$ cat src/rtl/seq_match_sched.sv
// seq_match_sched: one match engine shared round-robin by N_CH serial channels, with per-channel context and saturating match counters
module seq_match_sched #(
  parameter int N_CH = 4,
  parameter int PAT_W = 4,
  parameter int CNT_W = 8,
  parameter logic [PAT_W-1:0] RST_PATTERN = 4'b1011
) (
  input  logic                  clk,
  input  logic                  rst,
  input  logic                  cfg_we,
  input  logic [PAT_W-1:0]      cfg_pattern,
  input  logic                  cnt_clr,
  input  logic [N_CH-1:0]       req,
  input  logic [N_CH-1:0]       data,
  output logic [N_CH-1:0]       gnt,
  output logic [N_CH-1:0]       flag,
  output logic [N_CH*CNT_W-1:0] match_cnt
);
  localparam int PW = $clog2(N_CH);
  localparam int FW = $clog2(PAT_W + 1);
  logic [PAT_W-1:0] pattern_q;
  logic [PAT_W-1:0] hist_q [N_CH];
  logic [FW-1:0] fill_q [N_CH];
  logic [CNT_W-1:0] cnt_q [N_CH];
  logic [PW-1:0] ptr_q;
  logic [N_CH-1:0] flag_q;
  logic [PW-1:0] k;
  logic any;
  logic [PAT_W-1:0] hist_d;
  logic [FW-1:0] fill_d;
  logic hit;
  always_comb begin
    int j;
    k = '0;
    any = 1'b0;
    j = 0;
    for (int i = N_CH - 1; i >= 0; i--) begin
      j = (int'(ptr_q) + i >= N_CH) ? int'(ptr_q) + i - N_CH : int'(ptr_q) + i;
      if (req[j]) begin
        k = PW'(j);
        any = 1'b1;
      end
    end
    gnt = (any && rst) ? N_CH'(1) << k : '0;
    hist_d = {hist_q[k][PAT_W-2:0], data[k]};
    fill_d = (fill_q[k] == FW'(PAT_W)) ? fill_q[k] : fill_q[k] + 1'b1;
    hit = any && !cfg_we && (fill_d == FW'(PAT_W)) && (hist_d == pattern_q);
  end
  always_ff @(posedge clk or negedge rst)
    if (!rst) begin
      pattern_q <= RST_PATTERN;
      ptr_q <= '0;
      flag_q <= '0;
      for (int i = 0; i < N_CH; i++) begin
        hist_q[i] <= '0;
        fill_q[i] <= '0;
        cnt_q[i] <= '0;
      end
    end else begin
      flag_q <= hit ? N_CH'(1) << k : '0;
      if (any) ptr_q <= (k == PW'(N_CH - 1)) ? '0 : k + 1'b1;
      if (cfg_we) begin
        pattern_q <= cfg_pattern;
        for (int i = 0; i < N_CH; i++) begin
          hist_q[i] <= '0;
          fill_q[i] <= '0;
        end
      end else if (any) begin
        hist_q[k] <= hist_d;
        fill_q[k] <= fill_d;
      end
      for (int i = 0; i < N_CH; i++)
        if (cnt_clr) cnt_q[i] <= '0;
        else if (hit && PW'(i) == k && cnt_q[i] != '1) cnt_q[i] <= cnt_q[i] + 1'b1;
    end
  assign flag = flag_q;
  genvar i;
  for (i = 0; i < N_CH; i++) begin : g_cnt
    assign match_cnt[i*CNT_W +: CNT_W] = cnt_q[i];
  end
endmodule

$ cat config.mk
export PLATFORM = ihp-sg13g2
export DESIGN_NAME = seq_match_sched
export DESIGN_NICKNAME = d
export VERILOG_FILES = /design/src/rtl/seq_match_sched.sv
export SDC_FILE = /design/constraint.sdc
export NUM_CORES = 1
export LEC_CHECK = 0
export ABC_CLOCK_PERIOD_IN_PS = 2400
export BUFFER_PORTS_ARGS = -buffer_cell sg13g2_buf_2
export CORE_AREA = 25 25 138 141
export DETAILED_ROUTE_END_ITERATION = 7
export DIE_AREA = 0 0 163 166
export GPL_TIMING_DRIVEN = 0
export PLACE_DENSITY = 0.87
export SYNTH_ARGS = -nofsm -noshare
export SYNTH_HDL_FRONTEND = slang
export SYNTH_SLANG_ARGS = --single-unit
$ cat constraint.sdc
create_clock -name clk -period 2.4 [get_ports clk]
set_input_delay 0.12 -clock clk [delete_from_list [all_inputs] [get_ports clk]]
set_output_delay 0.12 -clock clk [all_outputs]
set_load 0.005 [all_outputs]
* Word level (Yosys, flattened, before mapping)
Index checks and enable logic that the tools add are counted.
Cells by class: add/subtract/negate cells 13, order comparisons 11, equal/unequal tests 11, shift-type cells 1, muxes and demuxes 54, bitwise operators 1, reductions and logical operators 20
Operators by type and width (count):
- less-than comparator 32 x 4 -> 1 bit (second input constant) | 4
- 2-to-1 mux 32 bit | 4
- >= comparator 32 x 4 -> 1 bit (second input constant) | 3
- subtractor 32 x 4 -> 32 bit (second input constant) | 3
- 2-to-1 mux 8 bit | 8
- adder 8 x 1 -> 8 bit (second input constant) | 4
- 2-to-1 mux 16 bit | 2
- != test 8 bit (second input constant) | 4
- 2-to-1 mux 12 bit | 2
- 2-to-1 mux 3 bit | 6
- bitwise mux 16 bit | 1
- logical AND 1 bit | 13
- 2-to-1 mux 1 bit | 13
- bitwise mux 12 bit | 1
- 2-to-1 mux 4 bit | 3
- binary-select mux 1 bit (select 2 bit) | 5
- 2-to-1 mux 2 bit | 5
- nonzero test 2 bit | 5
- binary-select mux 4 bit (select 2 bit) | 1
- demux 4 bit (select 2 bit) | 1
- adder 2 x 2 -> 3 bit (second input constant) | 2
- binary-select mux 3 bit (select 2 bit) | 1
- demux 3 bit (select 2 bit) | 1
- equality test 3 bit (second input constant) | 2
- other kinds (16) | 17
Storage, ports and cells: bits in registers 70, input bits 16, output and inout port bits 40, word-level logic and storage cells 126

* Logic depth before layout (Yosys ltp)
Gate-level depths: netlist of the first run.
depth after elaboration 23, gate-level depth with buffers 14, depth with buffers taken out 9

* Worst setup path after synthesis of the first run
OpenSTA, ideal clock, no wires.
path kind flip-flop to flip-flop, from reg ptr_q[0], to reg cnt_q, in the netlist match_cnt[3], library setup time 0.122 ns, arrival 1.775 ns, required time 2.278 ns, slack 0.504 ns, cell stages (with the launch flop) 14, path buffers 4, period minus slack after synthesis 1.896 ns, cells stage by stage dfrbpq_1 buf_8 nor2b_1 a221oi_1 or2_1 buf_8 mux4_1 nand2b_1 o21ai_1 nand3_1 buf_2 buf_4 nor4_2 mux2_1
On the way: word-level cells in the longest chain between the ends 22
Ends and longest elaborated chain:
- from (decl) | RTL line 25 | logic [PW-1:0] ptr_q;
- from (signal assigned) | RTL line 61 | if (any) ptr_q <= (k == PW'(N_CH - 1)) ? '0 : k + 1'b1;
- adder 2 x 2 -> 3 bit | RTL line 38 | j = (int'(ptr_q) + i >= N_CH) ? int'(ptr_q) + i - N_CH : int'(ptr_q) + i;
- subtractor 32 x 4 -> 32 bit / >= comparator 32 x 4 -> 1 bit (equally long branches) | RTL line 38
- 2-to-1 mux 32 bit | RTL line 38
- binary-select mux 1 bit (select 2 bit) | RTL line 39 | if (req[j]) begin
- 2-to-1 mux 1 bit (not written as such) (2 in series) | RTL line 39
- 2-to-1 mux 2 bit (4 in series) | RTL line 39
- inverter 2 -> 3 bit (not written as such) | RTL line 45, 46
- binary-select mux 3 bit (select 2 bit) | RTL line 46 | fill_d = (fill_q[k] == FW'(PAT_W)) ? fill_q[k] : fill_q[k] + 1'b1;
- 2-to-1 mux 3 bit (not written as such) (2 in series) | RTL line 46
- adder 3 x 1 -> 3 bit / equality test 3 bit (equally long branches) | RTL line 46
- 2-to-1 mux 3 bit | RTL line 46
- equality test 3 bit | RTL line 47 | hit = any && !cfg_we && (fill_d == FW'(PAT_W)) && (hist_d == pattern_q);
- logical AND 1 bit (2 in series) | RTL line 47
- logical AND 1 bit (*) (2 in series) | RTL line 74 | else if (hit && PW'(i) == k && cnt_q[i] != '1) cnt_q[i] <= cnt_q[i] + 1'b1;
- nonzero test 2 bit (no line) (*)
- to (signal, indexed assignment) | RTL line 57 | cnt_q[i] <= '0;
- to (signal, indexed assignment) | RTL line 73 | if (cnt_clr) cnt_q[i] <= '0;
- to (decl) | RTL line 24 | logic [CNT_W-1:0] cnt_q [N_CH];
Every way passes the cells marked *; elsewhere a longest branch is shown, timed or not. The select of a mux whose other input is x is not followed. A chain may end at the register's enable or synchronous reset.

* Worst setup path after layout of the first run
Same ends and word-level chain as after synthesis.

==> results of run 1 <==
==> placed cells by master, fill, tap and decap left out, types with 8 or more instances in the layout <==
cell	count
buf_4	8
o21ai_1	23
buf_2	61
mux2_1	16
nand2b_1	9
or3_1	9
nand3_1	8
nor4_1	9
dlygate4sd3_1	8
inv_1	40
nand2_1	55
buf_1	49
nor3_1	12
dfrbpq_1	66
buf_8	23
nor2b_1	13
nor2_1	54
a21oi_1	35
and2_1	9
nand4_1	16
==> layout make-up <==
class / count / area [µm²] / share of cell area [%]
plain buffers: 31 / 347 / 4.18
clock buffers: 17 / 392 / 4.73
clock inverters: 14 / 76.2 / 0.919
inverters: 26 / 142 / 1.71
multi-input cells: 307 / 3140 / 37.9
flip-flops and latches: 66 / 3230 / 39.0
repair buffers: 101 / 960 / 11.6
==> kinds of logic after synthesis <==
group	after synthesis	share of synthesized area, %
buffers and inverters	57	7.13
AOI/OAI and AO/OA	66	9.23
xor gates and xnor gates	6	1.27
and+or+nand+nor	213	27.5
DFF	66	47.3
muxes	22	7.58
==> routing by layer <==
metal / global-route usage [%] / up-vias / part of all wire [%] / wire (µm)
Metal1: - / 1781 / - / -
Metal5: 0 / - / 0.44 / 69
Metal3: 11.4 / 230 / 39 / 6150
Metal4: 0.753 / 13 / 8.0 / 1270
Metal2: 21.4 / 1712 / 53 / 8310
==> flip-flops by register name, summed over array words and instances (netlist names) <==
name	count
pattern_q	4
ptr_q	2
hist_q	12
flag	4
fill_q	12
match_cnt	32
==> power by group <==
part / switching, µW / internal (µW) / total (µW)
combinational: 266 / 228 / 494
sequential: 21.8 / 1550 / 1580
clock: 327 / 519 / 847
total: 615 / 2300 / 2920
==> path summary, 6_finish.rpt <==
| kind | endpoint |
|---|---|
| setup / recovery | match_cnt[3]$_DFFE_PN0P_ |
| hold / removal | fill_q[11]$_DFFE_PN0P_ |
| setup reg to reg | match_cnt[3]$_DFFE_PN0P_ |
| hold reg to reg | fill_q[9]$_DFFE_PN0P_ |
| max in group asynchronous | flag[2]$_DFF_PN0_ |
| min in group asynchronous | hist_q[0]$_DFFE_PN0P_ |
==> timing repair <==
action / 4_1_cts / 5_1_grt
setup buffers: 2 / 8
gates resized for setup: 6 / 12
hold buffers: 8 / 0
endpoints found under the hold margin: 8 / 0
endpoints found under the setup margin: 22 / 21
pin swaps: 1 / 6
==> per-stage QoR <==
step / util [%] / cells / worst slack (ns) / hold slack (ns)
after floorplan: - / 430 / 0.504 / 0.192
final: 65.1 / 562 / 0.122 / 0.0835
after CTS: 64.2 / 554 / 0.0221 / 0.0547
after global placement: 57.5 / 483 / 0.310 / 0.251
after detailed placement: 59.2 / 513 / -0.187 / 0.257
after global routing: 65.1 / 562 / -0.0337 / 0.0744
==> critical path, stage by stage, from the launching register on <==
cell      delay, ns
dfrbpq_1       0.19
buf_8          0.08
nor2b_1        0.09
a221oi_1       0.10
buf_1          0.10
nor2_1         0.08
buf_2          0.11
buf_2          0.15
mux4_1         0.17
xor2_1         0.09
and4_1         0.17
buf_2          0.11
nand3_1        0.07
buf_2          0.11
buf_4          0.09
buf_4          0.10
nor4_2         0.16
mux2_1         0.19
==> impl_metrics.sql, run 1 <==
INSERT INTO impl_metrics (metric_group, metric, value, unit) VALUES
('drt', 'post-route-drc-count', '0', ''),
('drt', 'avgViaCountPerCell', '6.65', ''),
('timing', 'fin_crit', '2.28', 'ns'),
('finish', 'fillers', '617', ''),
('synthesis', 'synth.net_count', '446', ''),
('worst_setup_path', 'launching_instance_or_port_of_the_critical_path', 'ptr_q[0]$_DFFE_PN0P_', ''),
('drt', 'drt.antenna.violating_nets', '0', ''),
('worst_hold_path', 'worst_hold_startpoint', 'cfg_we', ''),
('status', 'failing_checks', 'fanout limit', ''),
('clock_tree', 'cts-buffers-inserted', '17', ''),
('timing', 'max_clock_freq', '0.439', 'GHz'),
('synthesis', 'cell_area_after_technology_mapping', '6840', 'µm²'),
('placed_design', 'dp_hpwl', '11.5', 'mm'),
('worst_setup_path', 'reg2reg_from', 'ptr_q[0]$_DFFE_PN0P_', ''),
('synthesis', 'post_synth.cell_area_avg', '15.9', 'µm²'),
('floorplan', 'placement_rows', '30', ''),
('timing', 'worst_slew_margin_rel', '84.4', '%'),
('drt', 'vias', '3736', ''),
('placed_design', 'gpl.final_weighted_congestion', '0.509', ''),
('drt', 'detail_route.wirelength', '15.8', 'mm'),
('placed_design', 'placed_cell_area', '7540', 'µm²'),
('worst_setup_path', 'cp_data_arrival_time', '2.50', 'ns'),
('floorplan', 'num_tap_cells', '0', ''),
('floorplan', 'dieWidth', '163', 'µm'),
('placed_design', 'place.port_buffers', '53', ''),
('finish', 'insertedDiodeCount', '0', ''),
('finish', 'nets', '566', ''),
('timing', 'final.setup.tns', '0', 'ns'),
('finish', 'final_layout_size_suffix_gt1_share', '18.3', '%'),
('worst_setup_path', 'timing.reg2reg.setup_slack', '0.12', 'ns'),
('floorplan', 'die_area', '27100', 'µm²'),
('worst_setup_path', 'critical_path_class', 'reg2reg', ''),
('synthesis', 'synth-seq-cells', '66', ''),
('clock_tree', 'worstSkewPairLatency', '0.33', 'ns'),
('finish', 'design_area', '8290', 'µm²'),
('global_routing', 'antenna_violations_before_repair', '0', ''),
('clock_tree', 'cts_tree', 'done', ''),
('floorplan', 'start_util', '53.7', '%'),
('worst_setup_path', 'worstPathRequired', '2.62', 'ns'),
('timing', 'max_fanout_violation_count', '1', ''),
('power_and_ir_drop', 'p_leak', '0.332', 'µW'),
('power_and_ir_drop', 'post-layout-total-power', '2920', 'µW'),
('synthesis', 'synthCells', '430', ''),
('clock_tree', 'root_buffer_cell', 'buf_4', ''),
('floorplan', 'pin_count', '56', ''),
('worst_setup_path', 'ff2ff_path_depth', '17', ''),
('synthesis', 'most_frequently_used_cell_type_in_the_post_synthesis_netlist', 'dfrbpq_1', ''),
('timing', 'finClkSkew', '0.00600', 'ns'),
('clock_tree', 'clkTransAtPathRegs', '0.03', 'ns'),
('timing', 'final-hold-violation-count', '0', ''),
('timing', 'tightestPinTransition', '0.392', 'ns'),
('timing', 'layout_worst_path_cycle_share', '94.9', '%'),
('global_routing', 'first_global_vias', '3679', ''),
('timing', 'setup_viol', '0', ''),
('timing', 'timing_max_transition_violations_final', '0', ''),
('clock_tree', 'clock_path_buffers', '2', ''),
('worst_hold_path', 'hp-class', 'in2reg', ''),
('floorplan', 'coreArea', '12700', 'µm²'),
('power_and_ir_drop', 'max-vdd-ir-drop', '4.76', 'mV'),
('synthesis', 'synth_top_cells_by_area', 'dfrbpq_1 (47%), nand2_1 (5.8%), nor2_1 (5.7%)', ''),
('worst_hold_path', 'whs_path_depth', '3', ''),
('floorplan', 'die_h', '166', 'µm'),
('drt', 'dr.first_iter.drc_count', '314', ''),
('finish', 'area.growth.synth_to_final', '21.2', '%'),
('global_routing', 'maximum_number_of_pins_on_one_net_before_global_route_repair', '17', ''),
('worst_setup_path', 'worst_setup_ep_type', 'flip-flop', ''),
('status', 'status', 'finished with violations', ''),
('power_and_ir_drop', 'power.density', '352', 'nW/µm²'),
('job', 'max-cap-violations', '0', ''),
('synthesis', 'yosysWarnings', '1', ''),
('global_routing', 'grt_first_pass_wirelength', '25.0', 'mm');
No activity file was read; power rests on OpenSTA's default activity.
==> run 2, diff against run 1 <==
--- a/config.mk
+++ b/config.mk
@@ -7,9 +7,9 @@
 export LEC_CHECK = 0
 export ABC_CLOCK_PERIOD_IN_PS = 2400
 export BUFFER_PORTS_ARGS = -buffer_cell sg13g2_buf_2
-export CORE_AREA = 25 25 138 141
+export CORE_AREA = 18 18 131 134
 export DETAILED_ROUTE_END_ITERATION = 7
-export DIE_AREA = 0 0 163 166
+export DIE_AREA = 0 0 149 152
 export GPL_TIMING_DRIVEN = 0
 export PLACE_DENSITY = 0.87
 export SYNTH_ARGS = -nofsm -noshare
==> constraint.sdc (replaced) <==
create_clock -name clk -period 2.4 [get_ports clk]
set_input_delay 0 -clock clk [delete_from_list [all_inputs] [get_ports clk]]
set_output_delay 0 -clock clk [all_outputs]
set_load 0.005 [all_outputs]
==> impl_metrics.sql, run 2 (synthesis gave the netlist of run 1 again) <==
INSERT INTO impl_metrics (metric_group, metric, value, unit) VALUES
('worst_setup_path', 'cell_breakdown_of_the_critical_path', 'buf_8, nor2b_1, a221oi_1, buf_1, nor2_1, buf_2, buf_4, mux4_1, xor2_1, and4_1, buf_2, nand3_1, buf_2, buf_4, buf_8, nor3_1, mux2_1', ''),
('finish', 'postLayoutCoreUtil', '66.4', '%'),
('drt', 'drtPass1Iterations', '4', ''),
('floorplan', 'pin_count', '56', ''),
('placed_design', 'place.port_buffers', '53', ''),
('placed_design', 'gpl.final_weighted_congestion', '0.477', ''),
('drt', 'dr.first_iter.drc_count', '299', ''),
('global_routing', 'grt_first_pass_wirelength', '24.0', 'mm'),
('timing', 'layout_worst_path_cycle_share', '95.6', '%'),
('clock_tree', 'worstSkewPairLatency', '0.33', 'ns'),
('global_routing', 'gr-total-overflow', '0', ''),
('drt', 'avgViaCountPerCell', '6.58', ''),
('drt', 'metal3_wirelength', '6.14', 'mm'),
('timing', 'final-hold-violation-count', '0', ''),
('timing', 'max_clock_freq', '0.436', 'GHz'),
('finish', 'insertedDiodeCount', '0', ''),
('floorplan', 'die_h', '152', 'µm'),
('worst_setup_path', 'cpMaxStageDelayCell', 'a221oi_1', ''),
('status', 'status', 'finished with violations', ''),
('timing', 'final.setup.tns', '0', 'ns'),
('timing', 'fin_crit', '2.29', 'ns'),
('placed_design', 'dp_hpwl', '11.3', 'mm'),
('worst_setup_path', 'critical_path_class', 'reg2reg', ''),
('finish', 'area.growth.synth_to_final', '23.5', '%'),
('clock_tree', 'clkTransAtPathRegs', '0.03', 'ns'),
('power_and_ir_drop', 'p_leak', '0.328', 'µW'),
('timing', 'fin_worst_hold_slack', '0.0619', 'ns'),
('clock_tree', 'cts.htree.levels', '4', ''),
('job', 'max-cap-violations', '0', ''),
('finish', 'largest_register_ffs', '32', ''),
('drt', 'post-route-drc-count', '0', ''),
('clock_tree', 'clock_path_buffers', '2', ''),
('worst_setup_path', 'cp_data_arrival_time', '2.51', 'ns'),
('global_routing', 'global_route.usage.total', '9.29', '%'),
('clock_tree', 'cts-buffers-inserted', '17', ''),
('global_routing', 'antenna_violations_before_repair', '0', ''),
('power_and_ir_drop', 'power.density', '348', 'nW/µm²'),
('timing', 'max_fanout_violation_count', '1', ''),
('worst_setup_path', 'worstPathRequired', '2.61', 'ns'),
('worst_setup_path', 'crit_path_start_kind', 'flip-flop', ''),
('timing', 'worst_slew_margin_rel', '84.7', '%'),
('drt', 'wl_per_cell', '27.0', 'µm'),
('worst_setup_path', 'critPathMaxStageDelay', '0.20', 'ns'),
('power_and_ir_drop', 'post-layout-total-power', '2940', 'µW'),
('finish', 'final_common_cell', 'dfrbpq_1', ''),
('floorplan', 'num_tap_cells', '0', ''),
('drt', 'detail_route.wirelength', '15.4', 'mm'),
('global_routing', 'maximum_number_of_pins_on_one_net_before_global_route_repair', '17', ''),
('drt', 'drt.antenna.violating_nets', '0', ''),
('timing', 'finClkSkew', '0.00823', 'ns'),
('worst_setup_path', 'worst_setup_ep_type', 'flip-flop', ''),
('power_and_ir_drop', 'max-vdd-ir-drop', '4.12', 'mV'),
('floorplan', 'placement_rows', '30', ''),
('floorplan', 'start_util', '53.7', '%'),
('drt', 'wirelength_metal2', '8.13', 'mm'),
('finish', 'area_taken_by_multi_input_logic_gates', '3140', 'µm²'),
('finish', 'final_layout_size_suffix_gt1_share', '18.2', '%'),
('finish', 'fin_cells', '570', ''),
('floorplan', 'dieWidth', '149', 'µm'),
('finish', 'nets', '574', ''),
('floorplan', 'coreArea', '12700', 'µm²'),
('timing', 'tightestPinTransition', '0.383', 'ns'),
('timing', 'timing_max_transition_violations_final', '0', ''),
('floorplan', 'die_area', '22600', 'µm²'),
('placed_design', 'dpl.cell_count', '514', ''),
('worst_setup_path', 'critPathMaxFanout', '8', ''),
('worst_hold_path', 'hp-class', 'in2reg', ''),
('clock_tree', 'cts_tree', 'done', ''),
('timing', 'setup_viol', '0', ''),
('drt', 'metal4RoutedLength', '1.10', 'mm'),
('worst_setup_path', 'crit_top_cell', 'buf_2', ''),
('finish', 'fillers', '589', ''),
('finish', 'layout_common_cells', 'dfrbpq_1 (65), buf_2 (62), nand2_1 (55)', ''),
('finish', 'regArea', '3240', 'µm²'),
('clock_tree', 'root_buffer_cell', 'buf_4', ''),
('status', 'failing_checks', 'fanout limit', ''),
('clock_tree', 'cts_num_sinks', '66', ''),
('global_routing', 'first_global_vias', '3566', ''),
('drt', 'vias', '3753', '');
run 2: cell count changes in the layout (fill, tap and decap cells not counted), moves of 2 or more:
cell	delta
a21oi_1	-2
buf_1	+3
a21oi_2	+2
buf_4	-3
dlygate4sd3_1	+5
buf_16	+2
run 2: area by class of cell:
| cell class | instances | share of cell area [%] |
|---|---|---|
| clock inverters | 14 | 0.901 |
| multi-input cells | 307 | 37.2 |
| plain buffers | 30 | 3.84 |
| inverters | 26 | 1.67 |
| clock buffers | 17 | 4.64 |
| flip-flops and latches | 66 | 38.3 |
| repair buffers | 110 | 13.5 |
run 2: critical path, delay by kind of cell, from the launching register on:
family	cells	cell delay (ns)
compound gates	1	0.20
xor+xnor	1	0.11
buf+inv	8	0.81
flops	1	0.19
mux	2	0.34
simple gates	5	0.51
run 2: final timing paths:
kind                            depth (start not counted)                   endpoint                  start  slack [ns]
worst min-delay path                                    6      hist_q[5]$_DFFE_PN0P_                 req[1]        0.06
min in group asynchronous                               3   match_cnt[4]$_DFFE_PN0P_                    rst        0.36
worst max register to register                         17  match_cnt[10]$_DFFE_PN0P_   ptr_q[0]$_DFFE_PN0P_        0.11
worst min register to register                          2      fill_q[3]$_DFFE_PN0P_  fill_q[3]$_DFFE_PN0P_        0.30
worst max-delay path                                   17  match_cnt[10]$_DFFE_PN0P_   ptr_q[0]$_DFFE_PN0P_        0.11
max in group asynchronous                               6      fill_q[5]$_DFFE_PN0P_                    rst        1.32
run 2: per-layer routing:
metal	share of wire, %	track usage, %
Metal2	53	25.0
Metal3	40	13.0
Metal4	7.1	0.535
Metal5	0.27	0
run 2: where the power goes:
group          switching, µW  internal, µW
Sequential              22.7          1560
Combinational            271           244
Clock                    330           519
run 2: metrics by stage:
stage / cell area (µm²) / setup WS, ns
global route: 8450 / -0.0210
finish: 8450 / 0.106
CTS: 8300 / 0.00301
detailed placement: 7550 / -0.256
floorplan: 6840 / 0.504
global placement: 7320 / 0.314
run 2: what timing repair did:
action / 4_1_cts / 5_1_grt
setup endpoints to repair: 26 / 24
gates cloned: 0 / 0
pin swaps: 3 / 5
gates resized for setup: 8 / 17
endpoints found under the hold margin: 19 / 0
setup buffers: 6 / 7
hold buffers: 13 / 0
==> run 3, diff against run 2 <==
==> config.mk (replaced) <==
export PLATFORM = ihp-sg13g2
export DESIGN_NAME = seq_match_sched
export DESIGN_NICKNAME = d
export VERILOG_FILES = /design/src/rtl/seq_match_sched.sv
export SDC_FILE = /design/constraint.sdc
export NUM_CORES = 1
export LEC_CHECK = 0
export BUFFER_PORTS_ARGS = -buffer_cell sg13g2_buf_2
export CORE_AREA = 18 18 171 174
export DETAILED_ROUTE_END_ITERATION = 7
export DIE_AREA = 0 0 189 192
export GPL_TIMING_DRIVEN = 0
export HOLD_SLACK_MARGIN = 0.06
export PLACE_DENSITY = 0.57
export SYNTH_ARGS = -nofsm -noshare
export SYNTH_HDL_FRONTEND = slang
export SYNTH_SLANG_ARGS = --single-unit
==> impl_metrics.sql, run 3 (synthesis gave the netlist of run 1 again) <==
INSERT INTO impl_metrics (metric_group, metric, value, unit) VALUES
('status', 'status', 'finished with violations', ''),
('status', 'failing_checks', 'fanout limit', ''),
('drt', 'metal4RoutedLength', '414', 'µm'),
('job', 'max-cap-violations', '0', ''),
('drt', 'wl_per_cell', '27.8', 'µm'),
('worst_setup_path', 'crit_path_start_kind', 'flip-flop', ''),
('drt', 'drt.antenna.violating_nets', '0', ''),
('worst_setup_path', 'critical_path_class', 'reg2reg', ''),
('timing', 'layout_worst_path_cycle_share', '93.8', '%'),
('worst_hold_path', 'whs_path_depth', '6', ''),
('global_routing', 'maximum_number_of_pins_on_one_net_before_global_route_repair', '17', ''),
('finish', 'fillers', '1527', ''),
('clock_tree', 'worstSkewPairLatency', '0.29', 'ns'),
('worst_hold_path', 'worst_hold_startpoint', 'req[1]', ''),
('placed_design', 'place.port_buffers', '53', ''),
('clock_tree', 'root_buffer_cell', 'buf_8', ''),
('global_routing', 'first_global_vias', '3569', ''),
('clock_tree', 'cts_num_sinks', '66', ''),
('worst_setup_path', 'timing.reg2reg.setup_slack', '0.15', 'ns'),
('drt', 'avgViaCountPerCell', '6.14', ''),
('worst_setup_path', 'critPathMaxFanout', '8', ''),
('floorplan', 'die_area', '36300', 'µm²'),
('drt', 'wirelength_metal2', '8.63', 'mm'),
('power_and_ir_drop', 'p_leak', '0.983', 'µW'),
('worst_setup_path', 'worst_setup_ep_type', 'flip-flop', ''),
('timing', 'fin_crit', '2.25', 'ns'),
('worst_setup_path', 'reg2reg_from', 'ptr_q[0]$_DFFE_PN0P_', ''),
('worst_setup_path', 'ff2ff_path_depth', '17', ''),
('drt', 'vias', '3482', ''),
('floorplan', 'dieWidth', '189', 'µm'),
('drt', 'drtPass1Iterations', '4', ''),
('timing', 'max_fanout_violation_count', '1', ''),
('drt', 'post-route-drc-count', '0', ''),
('clock_tree', 'cts_tree', 'done', ''),
('placed_design', 'post-place-ws', '-0.259', 'ns'),
('global_routing', 'grt_first_pass_wirelength', '24.5', 'mm'),
('timing', 'final-hold-violation-count', '0', ''),
('clock_tree', 'clkTransAtPathRegs', '0.03', 'ns'),
('floorplan', 'pin_count', '56', ''),
('clock_tree', 'cts-buffers-inserted', '17', ''),
('finish', 'design_area', '8740', 'µm²'),
('clock_tree', 'clock_path_buffers', '2', ''),
('timing', 'tightestPinTransition', '0.398', 'ns'),
('finish', 'postLayoutCoreUtil', '36.9', '%'),
('clock_tree', 'cts.htree.levels', '4', ''),
('global_routing', 'antenna_violations_before_repair', '0', ''),
('drt', 'metal3_wirelength', '6.73', 'mm'),
('finish', 'nets', '571', ''),
('finish', 'regArea', '3230', 'µm²'),
('placed_design', 'dp_hpwl', '12.0', 'mm'),
('timing', 'grt_setup_unrepaired', 'false', ''),
('finish', 'final_common_cell', 'dfrbpq_1', ''),
('finish', 'area.growth.synth_to_final', '27.7', '%'),
('finish', 'layout_common_cells', 'dfrbpq_1 (66), buf_2 (59), nand2_1 (55)', ''),
('worst_setup_path', 'r2r_end', 'match_cnt[3]$_DFFE_PN0P_', ''),
('global_routing', 'global_route.usage.total', '5.89', '%'),
('placed_design', 'placed_cell_area', '7550', 'µm²'),
('floorplan', 'coreArea', '23700', 'µm²'),
('timing', 'max_clock_freq', '0.444', 'GHz'),
('finish', 'largest_register_ffs', '32', ''),
('drt', 'detail_route.wirelength', '15.8', 'mm'),
('worst_setup_path', 'worstPathRequired', '2.57', 'ns'),
('finish', 'final_layout_size_suffix_gt1_share', '18.0', '%'),
('finish', 'area_taken_by_multi_input_logic_gates', '3140', 'µm²'),
('timing', 'setup_ws_final', '0.150', 'ns'),
('drt', 'dr.first_iter.drc_count', '180', ''),
('power_and_ir_drop', 'power.density', '401', 'nW/µm²'),
('drt', 'highest_layer', 'Metal4', ''),
('timing', 'finClkSkew', '0.00539', 'ns'),
('floorplan', 'start_util', '28.9', '%'),
('timing', 'worst_slew_margin_rel', '84.1', '%'),
('global_routing', 'gr-total-overflow', '0', ''),
('timing', 'timing_max_transition_violations_final', '0', ''),
('worst_hold_path', 'hp-class', 'in2reg', ''),
('worst_setup_path', 'cp_data_arrival_time', '2.42', 'ns'),
('placed_design', 'gpl.final_weighted_congestion', '0.484', ''),
('timing', 'setup_viol', '0', ''),
('power_and_ir_drop', 'max-vdd-ir-drop', '4.97', 'mV'),
('floorplan', 'placement_rows', '41', ''),
('timing', 'final.setup.tns', '0', 'ns'),
('finish', 'insertedDiodeCount', '0', ''),
('timing', 'fin_worst_hold_slack', '0.0869', 'ns'),
('worst_hold_path', 'whs_endpoint', 'hist_q[5]$_DFFE_PN0P_', ''),
('floorplan', 'die_h', '192', 'µm'),
('floorplan', 'num_tap_cells', '0', '');
==> run 3: cell count changes in the layout (fill, tap and decap cells not counted), moves of 2 or more <==
cell	before	now
a21oi_1	33	35
a21oi_2	3	1
buf_1	52	49
buf_16	2	16
buf_2	62	59
buf_4	5	9
buf_8	23	8
==> run 3: through the flow <==
| stage | instances | power (µW) |
|---|---|---|
| floorplan | 430 | 1900 |
| global placement | 483 | 2010 |
| detailed placement | 514 | 2040 |
| CTS | 562 | 3500 |
| global route | 567 | 3610 |
| finish | 567 | 3510 |
==> run 3: what timing repair did <==
| item | 4_1_cts | 5_1_grt |
|---|---|---|
| pin swaps | 1 | 5 |
| endpoints found under the setup margin | 23 | 18 |
| endpoints found under the hold margin | 17 | 0 |
| hold buffers | 13 | 0 |
| resized for setup | 7 | 13 |
| setup buffers | 4 | 5 |
==> run 3: power breakdown <==
part	internal (µW)	switching (µW)
Sequential	1560	21.3
Combinational	235	265
Clock	1010	414
Total	2810	700
==> run 3: layout make-up <==
class                           count  share of cell area [%]
Multi-Input combinational cell    307                    35.9
Sequential cell                    66                    37.0
Clock inverter                     14                   0.872
Timing Repair Buffer              106                    12.0
Inverter                           26                    1.62
Buffer                             31                    4.05
Clock buffer                       17                    8.58
==> run 3: layer usage <==
metal / vias to the layer above / GRT usage (%)
Metal1: 1785 / -
Metal2: 1625 / 15.2
Metal3: 72 / 9.04
Metal4: 0 / 0.0880
Metal5: - / 0
==> run 3: worst max-delay path by stage <==
stage	slack, ns	start	end
global placement	0.26	ptr_q[0]$_DFFE_PN0P_	match_cnt[3]$_DFFE_PN0P_
detailed placement	-0.26	ptr_q[0]$_DFFE_PN0P_	match_cnt[28]$_DFFE_PN0P_
CTS	0.03	ptr_q[0]$_DFFE_PN0P_	match_cnt[28]$_DFFE_PN0P_
global route	0.03	ptr_q[1]$_DFFE_PN0P_	match_cnt[28]$_DFFE_PN0P_
floorplan	0.50	ptr_q[0]$_DFFE_PN0P_	match_cnt[3]$_DFFE_PN0P_
finish	0.15	ptr_q[0]$_DFFE_PN0P_	match_cnt[3]$_DFFE_PN0P_
==> run 3: critical path, cell delays in order, from the launching register on <==
cell and delay, ns:
dfrbpq_1 0.18, buf_8 0.08, nor2b_1 0.07, a221oi_1 0.17, buf_1 0.11, nor2_1 0.03, buf_2 0.10, buf_4 0.11
mux4_1 0.13, xor2_1 0.12, and4_1 0.17, buf_2 0.12, nand3_1 0.10, buf_4 0.11, buf_4 0.08, buf_4 0.10
nor4_2 0.16, mux2_1 0.19
